--- src/rtl/text_flush_scanner.sv ---
// Raster sequencer: walks flush_x/flush_y over a WIDTH x HEIGHT frame and turns
// each combinational glyph response into one registered VGA plot write.
module text_flush_scanner #(
  parameter int         WIDTH     = 160,
  parameter int         HEIGHT    = 120,
  parameter logic [5:0] BG_COLOUR = 6'b000000
) (
  input  logic       clock,
  input  logic       resetn,
  input  logic       start,
  input  logic       pause,
  output logic [7:0] flush_x,
  output logic [7:0] flush_y,
  input  logic [5:0] glyph_colour,
  input  logic       glyph_enable,
  output logic [7:0] vga_x,
  output logic [7:0] vga_y,
  output logic [5:0] vga_colour,
  output logic       vga_plot,
  output logic       busy,
  output logic       done
);

  typedef enum logic [1:0] {
    S_IDLE = 2'd0,
    S_SCAN = 2'd1,
    S_DONE = 2'd2
  } state_t;

  localparam logic [7:0] X_LAST = 8'(WIDTH - 1);
  localparam logic [7:0] Y_LAST = 8'(HEIGHT - 1);

  state_t     state_r;
  logic       row_end_s;
  logic       frame_end_s;
  logic [5:0] pixel_colour_s;

  // Scan position decode and colour selection for the pixel under the counters
  always_comb begin
    row_end_s   = (flush_x == X_LAST);
    frame_end_s = row_end_s && (flush_y == Y_LAST);
    if (glyph_enable) begin
      pixel_colour_s = glyph_colour;
    end else begin
      pixel_colour_s = BG_COLOUR;
    end
  end

  // Sequencer FSM with all outputs registered
  always_ff @(posedge clock or negedge resetn) begin
    if (!resetn) begin
      state_r    <= S_IDLE;
      flush_x    <= 8'd0;
      flush_y    <= 8'd0;
      vga_x      <= 8'd0;
      vga_y      <= 8'd0;
      vga_colour <= 6'd0;
      vga_plot   <= 1'b0;
      busy       <= 1'b0;
      done       <= 1'b0;
    end else begin
      case (state_r)
        S_IDLE: begin
          vga_plot <= 1'b0;
          done     <= 1'b0;
          if (start) begin
            state_r <= S_SCAN;
            busy    <= 1'b1;
            flush_x <= 8'd0;
            flush_y <= 8'd0;
          end else begin
            state_r <= S_IDLE;
            busy    <= 1'b0;
          end
        end
        S_SCAN: begin
          done <= 1'b0;
          busy <= 1'b1;
          // A paused edge holds everything so the same pixel is written once released
          if (pause) begin
            vga_plot <= 1'b0;
          end else begin
            vga_x      <= flush_x;
            vga_y      <= flush_y;
            vga_colour <= pixel_colour_s;
            vga_plot   <= 1'b1;
            if (frame_end_s) begin
              flush_x <= 8'd0;
              flush_y <= 8'd0;
              state_r <= S_DONE;
            end else if (row_end_s) begin
              flush_x <= 8'd0;
              flush_y <= flush_y + 8'd1;
            end else begin
              flush_x <= flush_x + 8'd1;
            end
          end
        end
        S_DONE: begin
          vga_plot <= 1'b0;
          done     <= 1'b1;
          busy     <= 1'b0;
          state_r  <= S_IDLE;
        end
        default: begin
          state_r  <= S_IDLE;
          vga_plot <= 1'b0;
          busy     <= 1'b0;
          done     <= 1'b0;
        end
      endcase
    end
  end

endmodule

--- config.mk ---
export PLATFORM = ihp-sg13g2
export DESIGN_NAME = text_flush_scanner
export DESIGN_NICKNAME = d
export VERILOG_FILES = /design/src/rtl/text_flush_scanner.sv
export SDC_FILE = /design/constraint.sdc
export NUM_CORES = 1
export LEC_CHECK = 0
export BUFFER_PORTS_ARGS = -buffer_cell sg13g2_buf_2
export CORE_ASPECT_RATIO = 1.1
export CORE_UTILIZATION = 30
export CTS_BUF_LIST = sg13g2_buf_8 sg13g2_buf_16
export CTS_CLUSTER_DIAMETER = 60
export DETAILED_ROUTE_END_ITERATION = 12
export GPL_ROUTABILITY_DRIVEN = 1
export SYNTH_ARGS = -nofsm -noshare
export SYNTH_HDL_FRONTEND = slang
export SYNTH_SLANG_ARGS = --single-unit
export TNS_END_PERCENT = 30
--- constraint.sdc ---
create_clock -name clock -period 2 [get_ports clock]
set_clock_uncertainty 0.2 [all_clocks]
set_input_delay 0.4 -clock clock [delete_from_list [all_inputs] [get_ports clock]]
set_output_delay 0.4 -clock clock [all_outputs]
set_load 0.01 [all_outputs]
==> impl_summary.md, run 1 <==
Status
The flow ran to the end, and the final reports show no timing, DRC or antenna violations.

Yosys
Each instance of the synthesized netlist takes up on average about 19 um^2. The post-synthesis instance total is roughly 180. The synthesized net count is around 190. The number of synthesized register bits is 43.

The post-synth design cell area is ~0.0035 mm^2. The sequential cell area fraction in the yosys report is between 50% and 60%. Among all flip-flop cells after synthesis, the most frequent one is dfrbpq_1. For this run, the number of Yosys warnings is 1. The distinct cell type count after synthesis is 26.

Worst setup path
The worst register-to-register path begins at state_r[0]. The worst setup path is captured at a flop. The source of the critical timing path is state_r[0].

The element type at the critical path start is a flop. The register-to-register setup slack is 0.39 ns. The largest individual stage delay along the critical path comes from the cell or2_1.

Together, buffers and inverters on the worst path number 1. By startpoint and endpoint, the worst setup path is classified as reg -> reg. The highest net fanout along the worst path is 8. Traced cell by cell, the critical path runs through nand2b_1, or2_1, inv_1, and2_1, nand4_1, o21ai_1.

On the worst path, the slowest cell contributes a delay of ~0.24 ns. The cell type group with the largest total delay on the critical path is simple AND/OR/NAND/NOR gates. The data arrival time of the worst path is 1.45 ns. For the worst setup path, the data required time is between 1.5 and 2 ns.

Timing
The final critical-path required period is 1.61 ns. The post-route clock period utilization is 80.3%. The number of hold violations in the final report is 0. The max-fanout violation count was 0. The top achievable clock speed is 622 MHz. The number of pins with negative max-slew slack in the final report is 0.

At the pin with the least slew margin, the transition time is roughly 0.33 ns. Setup repair after global routing left no endpoint under its margin. The total negative slack is 0 ns. The minimum hold slack is approximately 0.10 ns. The final number of setup-violating endpoints is 0. The headroom to the max-slew limit is a little under 90%.

Die
The number of tap instances is 0. The die footprint is 0.0205 mm^2. The boundary pin count is 52. The floorplan step set the die height to roughly 150 um. The region available for standard cell placement spans ~0.011 mm^2. In this run the core area contains 29 standard-cell rows.

The starting utilization of the core area is between 30% and 40%. The die is roughly 140 um wide.

Placed design
The placer congestion estimate is 0.494. The post-detailed-placement half-perimeter wirelength is 5220 um. The total placed instance area is 0.00400 mm^2. Buffers placed on the I/O ports in this run total 51.

Route
After the first detailed-routing iteration, the DRC count stood at between 70 and 80. After detailed routing, the average wire length per cell comes to 26.5 um. After detailed routing, the number of remaining DRC violations is 0. The routed design has around 6800 um of wire.

The number of detailed-route iterations in the first pass is 4. The residual antenna-violating net count after detailed routing is 0. The via count normalized by instance count is 5.94. The overall via count from detail_route is approximately 1.5k.

Global routing
Global routing finished with a remaining overflow of 0. The via count of the first global-routing pass is approximately 1.7k. The global-route wire length before repair is roughly 10000 um. The global router's overall resource usage is ~4.7%. Entering global routing, the biggest net connects 9 pins. The number of antenna violations at the first check in global routing was 0.

Power
In this run the power density over the cells is roughly 490 mW/mm^2. In this run the static leakage power is 463 nW. The worst-case vdd ir drop is between 2 and 3 mV.

CTS
In this run, post-CTS hold repair placed 0 buffers. The clock reaches the later pin of the worst-skew pair after between 0.15 and 0.2 ns. For this design, the sink count on the clock tree is 43.

The number of buffers inserted during clock tree synthesis is 9. The H-tree was split into 3 levels. The count of instances resized after the clock tree is built is 0. The maximum buffer depth of the clock tree is 2. Clock-pin slew was measured on the worst setup and hold paths at ~0.030 ns. The root buffer cell is buf_8. The clock tree from TritonCTS is built. Once the clock tree was built, the setup fixing pass inserted 0 buffers.

Worst hold path
The start point of the worst min-delay path is vga_colour[1]. The tightest min-delay check is of the reg -> reg type.

Flow run
The max-cap check violation count is 0.

Final layout
The final layout contains roughly 260 nets. The share of layout cells above drive strength 1 is 24.7%. The repair_antennas step left the layout with diodes totalling 0. The final cell area excluding filler cells is 0.00424 mm^2. The number of fill cells is between 700 and 800. The signed area change from the synthesized netlist to the final layout is 20.7%.
## Yosys cell counts, drive strengths merged (3+ instances only)
master  count  area (um^2)
nand3      13          118
and2        5         45.4
a21oi       7         63.5
nor2b       4         36.3
nor3        3         27.2
nand2      11         79.8
nor2       10         72.6
o21ai      27          245
dfrbpq     43         2110
inv        14         76.2
mux2       15          272
and4        3         43.5
nand2b      4         36.3
buf         7         87.1
## final timing paths
kind                            endpoint  depth (start not counted)
max reg2reg                   flush_y[3]                          6
min                        vga_colour[1]                          2
max in group asynchronous  vga_colour[4]                          3
max                           flush_y[3]                          6
min reg2reg                vga_colour[1]                          2
min in group asynchronous       vga_y[5]                          1
## layout by cell type, fill, tap and decap left out, types with 3 or more instances in the layout
cell	count
buf_2	53
nand2_1	11
o21ai_1	27
and2_1	5
nor2b_1	4
mux2_1	15
dfrbpq_1	43
nor2_1	10
nand3_1	13
inv_1	19
buf_1	13
nand2b_1	4
a21oi_1	7
nor3_1	3
and4_1	3
buf_8	9
## per-layer routing
layer	wire [um]	track usage (%)	part of all wire, %	up-vias
Metal1	-	-	-	812
Metal2	3350	10.7	50	684
Metal3	3320	8.22	49	19
Metal4	94	0.116	1.4	0
Metal5	0	0	0	-
## flip-flops by register name (all words and copies together), names as in the netlist
signal and count:
flush_y 8, vga_plot 1, busy 1, done 1, vga_colour 6, vga_y 8
state_r 2, flush_x 8, vga_x 8
## metrics by stage
stage | utilization [%] | setup slack (ns) | power (mW) | std cells
final | 37.7 | 0.393 | 2.08 | 255
after global routing | 37.7 | 0.231 | 2.16 | 255
after CTS | 37.7 | 0.385 | 2.10 | 255
after detailed placement | 35.5 | 0.347 | 1.54 | 241
after global placement | 35.5 | 0.363 | 1.53 | 241
after floorplan | - | 0.593 | 1.43 | 182
## cell families (layout without fill, tap and decap cells)
logic type                after synthesis  count (layout)  share of synthesized area, %
and+or+nand+nor                        61              61                          15.9
DFF                                    43              43                          60.0
AOI/OAI and AO/OA                      40              40                          10.9
buffers and inverters                  21              94                          4.65
muxes                                  15              15                          7.75
xor gates and xnor gates                2               2                         0.826
## power by group
| group | total [mW] | switching [mW] | internal, mW |
|---|---|---|---|
| combinational | 0.192 | 0.0945 | 0.0979 |
| sequential | 1.33 | 0.0528 | 1.28 |
| clock | 0.558 | 0.220 | 0.338 |
| total | 2.08 | 0.367 | 1.71 |
## cell type report
| cell class | count | area [um^2] | area share, % |
|---|---|---|---|
| clock inverter | 5 | 27.2 | 0.642 |
| inverter | 14 | 76.2 | 1.80 |
| clock buffer | 9 | 212 | 5.01 |
| sequential | 43 | 2110 | 49.7 |
| timing repair buffer | 66 | 575 | 13.6 |
| multi-input combinational | 118 | 1240 | 29.3 |
## worst reg2reg max path, stage delays in order (launching register included)
cell and delay, ns:
dfrbpq_1 0.23, nand2b_1 0.19, or2_1 0.24, inv_1 0.17, and2_1 0.21, nand4_1 0.15, o21ai_1 0.10
Note: power is estimated with default switching activity, not from simulation.
==> run 2, diff against run 1 <==
==> constraint.sdc (replaced) <==
create_clock -name clock -period 1.6 [get_ports clock]
set_clock_uncertainty 0.2 [all_clocks]
set_input_delay 0.32 -clock clock [delete_from_list [all_inputs] [get_ports clock]]
set_output_delay 0.32 -clock clock [all_outputs]
set_load 0.01 [all_outputs]
==> run 2 against run 1 <==
  * First-iteration DRC count up 13%
  * Maximum frequency up 17%
  * Via count up 0.20%
  * Design area up 1.3%
  * Cell count up 3.1%
  * Power up 26%
  * Clock power up 25%
  * Non-clock buffer count up 8
  * Core utilization up 0.50 points
  * Sequential cell count unchanged
  * Setup slack worse by 0.16 ns
  * Sequential share of layout area down 0.65 points
  * Largest cell class unchanged
  * Largest power group unchanged
==> impl_summary.md, run 2 (synthesized netlist as in run 1, its figures left out) <==
Status
The flow ran to the end, and the final reports show no timing, DRC or antenna violations.

Placed design
The placer congestion estimate is 0.489 (-0.87%). The number of input and output port buffers inserted is 51 (unchanged). The post-detailed-placement half-perimeter wirelength is 5250 um (+0.58%).

The total placed instance area is 0.00406 mm^2 (+1.4%). The placed instance count is 249 (+3.3%).

Timing
The transition time at the pin with the least slew margin is 0.230 ns (-0.101 ns). The final number of setup-violating endpoints is 0 (unchanged). The number of hold violations in the final report is 0 (unchanged). The top achievable clock speed came to 729 MHz (+17%). The final critical-path required period is 1.37 ns (-0.235 ns). The headroom to the max-slew limit is 90.8% (+4.0 points). The max-fanout violation count is 0 (unchanged).

The total negative slack is 0 ns (unchanged). The number of pins with negative max-slew slack in the final report came to 0 (unchanged). Setup repair after global routing left no endpoint under its margin. The post-route clock period utilization is 85.7% (+5.4 points).

Worst hold path
The start point of the worst min-delay path is start. For hold timing, the worst endpoint is flush_x[6]. The path type of the worst min-delay path is in -> reg. The count of cells along the worst hold path came to 2 (unchanged).

Final layout
Leaving out fill and tap cells, the most frequent cells in the layout are 52 x buf_2, 43 x dfrbpq_1, 27 x o21ai_1. The area growth from synthesis to layout is 22.3%. The final layout net count was 271 (+3.0%).

The final cell area excluding filler cells is 0.00430 mm^2 (+1.3%). Leaving out fill and tap cells, the most frequent cell in the layout is buf_2. The count of non-filler cells in the finished layout came to 263 (+3.1%). The share of layout cells above drive strength 1 is 23.6% (-1.1 points). The number of antenna cells inserted is 0 (unchanged).

Route
The residual antenna-violating net count after detailed routing is 0 (unchanged). The routed wire length per instance came to 25.5 um (-3.9%). The remaining design rule violation count was 0 (unchanged). The violation count after the first detailed-route iteration came to 85 (+13%). The overall via count from detail_route is 1518 (+0.20%). The final wirelength is 6700 um (-0.93%). The via count normalized by instance count is 5.77 (-2.8%).

The number of detailed-route iterations in the first pass is 4 (unchanged).

CTS
The source-to-sink clock delay at the later pin of the worst-skew pair is 0.17 ns (about the same). The maximum level of the CTS H-tree is 3 (unchanged). The clock tree from TritonCTS is built. CTS placed an instance of buf_8 at the clock tree root.

The hold-fix buffer count after cts is 0 (unchanged). The maximum buffer depth of the clock tree is 2 (unchanged). The count of instances resized after the clock tree is built is 0 (unchanged).

The clock transition at the registers of the reported paths came to 0.03 ns (about the same). The number of post-CTS setup repair buffers was 0 (unchanged). The number of buffers inserted during clock tree synthesis is 9 (unchanged).

The number of sinks on the clock net is 43 (unchanged).

Flow run
The max-cap check violation count is 0 (unchanged).

Power
The leakage power was 456 nW (-1.4%). The power density over the cells is 608 mW/mm^2 (+24%). The worst-case vdd ir drop is 4.68 mV (+78%).

Global routing
The global-route wire length before repair was 10400 um (about the same). The number of antenna violations at the first check in global routing is 0 (unchanged). The global router's overall resource usage came to 4.68% (unchanged). The aggregate global routing overflow is 0 (unchanged).

The via count of the first global-routing pass came to 1604 (-3.0%). The maximum number of pins on one net before global-route repair is 9 (unchanged).

Worst setup path
The number of cell instances on the worst register-to-register path is 6 (unchanged). The setup path with the least slack is of type reg -> reg. STA classifies the critical path endpoint as a flop. The highest net fanout along the worst path came to 8 (unchanged).

The data arrival time of the worst path is 1.22 ns (-0.23 ns). The worst endpoint required time came to 1.45 ns (-0.39 ns). The endpoint of the worst register-to-register path is flush_y[2]. The most numerous cell type found on the critical path is o21ai_1. The element type at the critical path start is a flop. The critical path's largest stage delay is 0.21 ns (-0.03 ns). The register-to-register setup slack is 0.23 ns (-0.16 ns). The beginning of the worst register-to-register path is flush_x[0]. Traced cell by cell, the critical path runs through nand3_1, nor4_2, o21ai_1, buf_1, o21ai_1, o21ai_1. The highest-delay cell along the critical path is nor4_2.

Die
The die footprint came to 0.0205 mm^2 (unchanged). The height of the die is 148 um (unchanged). The number of tap instances is 0 (unchanged).

The area of the core is 0.0113 mm^2 (unchanged). The x dimension of the die is 138 um (unchanged). The number of cell rows was 29 (unchanged).

The boundary pin count is 52 (unchanged). The starting utilization of the core area was 31.2% (unchanged).
run 2: cell types whose count changed in the layout (fill, tap and decap cells not counted):
cell   previous run  this run
buf_2            53        52
buf_1            13        22
run 2: worst max-delay path by stage:
| stage | start | to | slack, ns |
|---|---|---|---|
| 4_1_cts | flush_x[0] | flush_y[4] | 0.23 |
| 6_report | flush_x[0] | flush_y[2] | 0.23 |
| 5_1_grt | flush_x[0] | state_r[0] | 0.10 |
| 3_3_place_gp | pause | flush_y[7] | 0.19 |
| 2_1_floorplan | flush_x[0] | flush_y[3] | 0.20 |
| 3_5_place_dp | pause | flush_y[2] | 0.13 |
run 2: worst max-delay path, delay by kind of cell (launching register included):
| family | cells | cell delay (ns) |
|---|---|---|
| buffers and inverters | 1 | 0.17 |
| DFF | 1 | 0.20 |
| and+or+nand+nor | 2 | 0.38 |
| AOI/OAI and AO/OA | 3 | 0.30 |
run 2: area by class of cell:
type,instances,area [um^2]
Fill cell,716,6960
Sequential cell,43,2110
Multi-Input combinational cell,118,1240
Timing Repair Buffer,74,631
Clock buffer,9,212
Inverter,14,76.2
Clock inverter,5,27.2
run 2: report_power, final:
group          internal (mW)  switching [mW]
combinational          0.131           0.143
sequential              1.60          0.0453
clock                  0.422           0.274
run 2: metal layers:
metal   track usage, %  vias up  wire, um
Metal1               -      824         -
Metal2            10.7      675      3310
Metal3            8.31       17      3290
Metal4               0        2        87
Metal5               0        -         4
run 2: per-stage QoR:
stage | util, % | worst slack (ns) | hold slack, ns | power [mW]
floorplan | - | 0.199 | 0.0843 | 1.78
global placement | 36.0 | 0.191 | 0.0896 | 1.93
detailed placement | 36.0 | 0.135 | 0.0912 | 1.94
CTS | 38.2 | 0.228 | 0.0784 | 2.64
global route | 38.2 | 0.102 | 0.0863 | 2.71
finish | 38.2 | 0.229 | 0.0866 | 2.61
==> run 3, diff against run 2 <==
--- a/config.mk
+++ b/config.mk
@@ -12,6 +12,7 @@
 export CTS_CLUSTER_DIAMETER = 60
 export DETAILED_ROUTE_END_ITERATION = 12
 export GPL_ROUTABILITY_DRIVEN = 1
+export MAX_ROUTING_LAYER = Metal4
 export SYNTH_ARGS = -nofsm -noshare
 export SYNTH_HDL_FRONTEND = slang
 export SYNTH_SLANG_ARGS = --single-unit
==> run 3 against run 2 <==
  * Die area unchanged
  * Setup slack improved by 0.0057 ns
  * Core utilization unchanged
  * Design area unchanged
  * Sequential power about the same
  * Clock power about the same
  * Non-clock buffer count unchanged
  * Maximum frequency increased by 0.41%
  * Via count about the same
==> impl_summary.md, run 3 (synthesized netlist as in run 1, its figures left out) <==
Power
The fraction of power consumed by sequential logic is 62.9% (about the same). The leakage power was 456 nW (unchanged). The design internal power came to 2.15 mW (about the same). The portion of total power attributed to combinational logic is 10.5% (about the same). The switching power of the nets is 0.460 mW (-0.60%). The power share of the clock group is 26.6% (about the same).

The power density over the cells came to 607 mW/mm^2 (-0.11%). The worst-case vdd ir drop is 4.67 mV (-0.20%). The switching share of power is 17.6% (-0.088 points).

Placed design
The pre-CTS setup slack is 0.135 ns (unchanged). The placed instance count came to 249 (unchanged). The number of input and output port buffers inserted came to 51 (unchanged). The post-detailed-placement half-perimeter wirelength is 5250 um (unchanged). The placer congestion estimate was 0.605 (+24%).

Final layout
The share of layout cells above drive strength 1 was 23.6% (unchanged). The number of antenna cells inserted came to 0 (unchanged). Leaving out fill and tap cells, the most frequent cells in the layout are 52 x buf_2, 43 x dfrbpq_1, 27 x o21ai_1.

The final layout net count is 271 (unchanged). The number of fill cells is 716 (unchanged). The signed area change from the synthesized netlist to the final layout was 22.3% (unchanged).

The count of non-filler cells in the finished layout is 263 (unchanged). Leaving out fill and tap cells, the most frequent cell in the layout is buf_2.

CTS
The clock transition at the registers of the reported paths is 0.03 ns (about the same). The number of sinks on the clock net was 43 (unchanged). The clock tree from TritonCTS is built. The maximum buffer depth of the clock tree was 2 (unchanged). The number of buffers inserted during clock tree synthesis is 9 (unchanged). The maximum level of the CTS H-tree was 3 (unchanged). The source-to-sink clock delay at the later pin of the worst-skew pair came to 0.17 ns (about the same).

The hold-fix buffer count after cts is 0 (unchanged). The count of instances resized after the clock tree is built is 0 (unchanged). The tree is rooted in a buf_8.

The number of post-CTS setup repair buffers is 0 (unchanged).

Timing
The number of pins with negative max-slew slack in the final report is 0 (unchanged). The final worst setup slack is 0.234 ns (+0.00565 ns). The post-route clock period utilization is 85.4% (-0.35 points). The transition time at the pin with the least slew margin was 0.232 ns (+0.00174 ns). The top achievable clock speed is 732 MHz (+0.41%). The final critical-path required period came to 1.37 ns (-0.00565 ns). The minimum hold slack was 0.0879 ns (+0.00134 ns).

The max-fanout violation count came to 0 (unchanged). The number of hold violations in the final report is 0 (unchanged). The headroom to the max-slew limit is 90.7% (about the same). Setup repair after global routing left no endpoint under its margin.

The final number of setup-violating endpoints was 0 (unchanged). The total negative slack is 0 ns (unchanged).

Worst setup path
The element type at the critical path start is a flop. In this run the critical register-to-register path is captured at flush_y[4]. The number of cell instances on the worst register-to-register path is 6 (unchanged). The sort of element at the end of the critical path is a flop. The highest net fanout along the worst path is 4 (-4). The worst endpoint required time is 1.45 ns (about the same). The register-to-register setup slack is 0.23 ns (about the same). The beginning of the worst register-to-register path is flush_x[0]. The source of the critical timing path is flush_x[0]. The termination of the worst setup path is flush_y[4].

The startpoint-to-endpoint class of the critical path is reg -> reg. The data arrival time of the worst path is 1.21 ns (about the same).

Global routing
The number of antenna violations at the first check in global routing was 0 (unchanged). The via count of the first global-routing pass is 1617 (+0.81%). The aggregate global routing overflow was 0 (unchanged).

The global-route wire length before repair was 10400 um (unchanged). The maximum number of pins on one net before global-route repair was 9 (unchanged). The global router's overall resource usage came to 6.55% (+1.9 points).

Route
The overall via count from detail_route is 1519 (+0.066%). The number of detailed-route iterations in the first pass came to 4 (unchanged). The remaining design rule violation count is 0 (unchanged). The final wirelength came to 6710 um (+0.18%). The routed wire length per instance was 25.5 um (+0.18%).

The residual antenna-violating net count after detailed routing is 0 (unchanged). The violation count after the first detailed-route iteration is 78 (-8.2%). The via count normalized by instance count is 5.78 (about the same).

Die
The die footprint is 0.0205 mm^2 (unchanged). The number of tap instances was 0 (unchanged). The number of cell rows is 29 (unchanged). The height of the die is 148 um (unchanged). The x dimension of the die is 138 um (unchanged). The area of the core is 0.0113 mm^2 (unchanged). The boundary pin count came to 52 (unchanged). The starting utilization of the core area is 31.2% (unchanged).

Status
The run finished with clean final reports.

Flow run
The max-cap check violation count is 0 (unchanged).

Worst hold path
The path type of the worst min-delay path is in -> reg.
[run 3: cell counts in the layout (fill, tap and decap cells not counted)]
No cell type changed its count.
[run 3: worst min-delay path by stage]
| stage | startpoint | cells past startpoint | endpoint | slack, ns |
|---|---|---|---|---|
| 6_report | start | 2 | flush_x[6] | 0.09 |
| 5_1_grt | start | 2 | flush_x[6] | 0.09 |
| 4_1_cts | start | 2 | flush_x[6] | 0.08 |
| 3_5_place_dp | vga_x[0] | 2 | vga_x[0] | 0.09 |
| 3_3_place_gp | vga_colour[5] | 2 | vga_colour[5] | 0.09 |
| 2_1_floorplan | state_r[0] | 1 | done | 0.08 |
[run 3: power groups by stage]
stage,Combinational [mW],Sequential [mW],Clock (mW)
2_1_floorplan,0.0982,1.69,0
3_3_place_gp,0.279,1.65,0
3_5_place_dp,0.281,1.65,0
4_1_cts,0.282,1.64,0.714
5_1_grt,0.306,1.65,0.755
6_report,0.274,1.64,0.694
[run 3: metrics by stage]
step	power, mW	utilization, %	instance area (um^2)
after floorplan	1.78	-	3510
after global placement	1.93	36.0	4060
after detailed placement	1.94	36.0	4060
after CTS	2.64	38.2	4300
after global routing	2.71	38.2	4300
final	2.61	38.2	4300
[run 3: metal layers]
layer	global-route usage [%]	vias up	wire length (um)
Metal4	0	0	103
Metal5	-	-	0
Metal2	10.7	677	3300
Metal3	8.31	18	3310
Metal1	-	824	-
[run 3: worst max-delay path: stages, from the launching register on]
cell and delay [ns]:
dfrbpq_1 0.20, nand3_1 0.17, nor4_2 0.21, buf_1 0.15
nand2_1 0.14, a21oi_1 0.10, o21ai_1 0.08
[run 3: final cells by class]
class	instances	area (um^2)	share of cell area [%]
Sequential cell	43	2110	49.0
Inverter	14	76.2	1.77
Clock buffer	9	212	4.94
Multi-Input combinational cell	118	1240	28.9
Clock inverter	5	27.2	0.633
Timing Repair Buffer	74	631	14.7
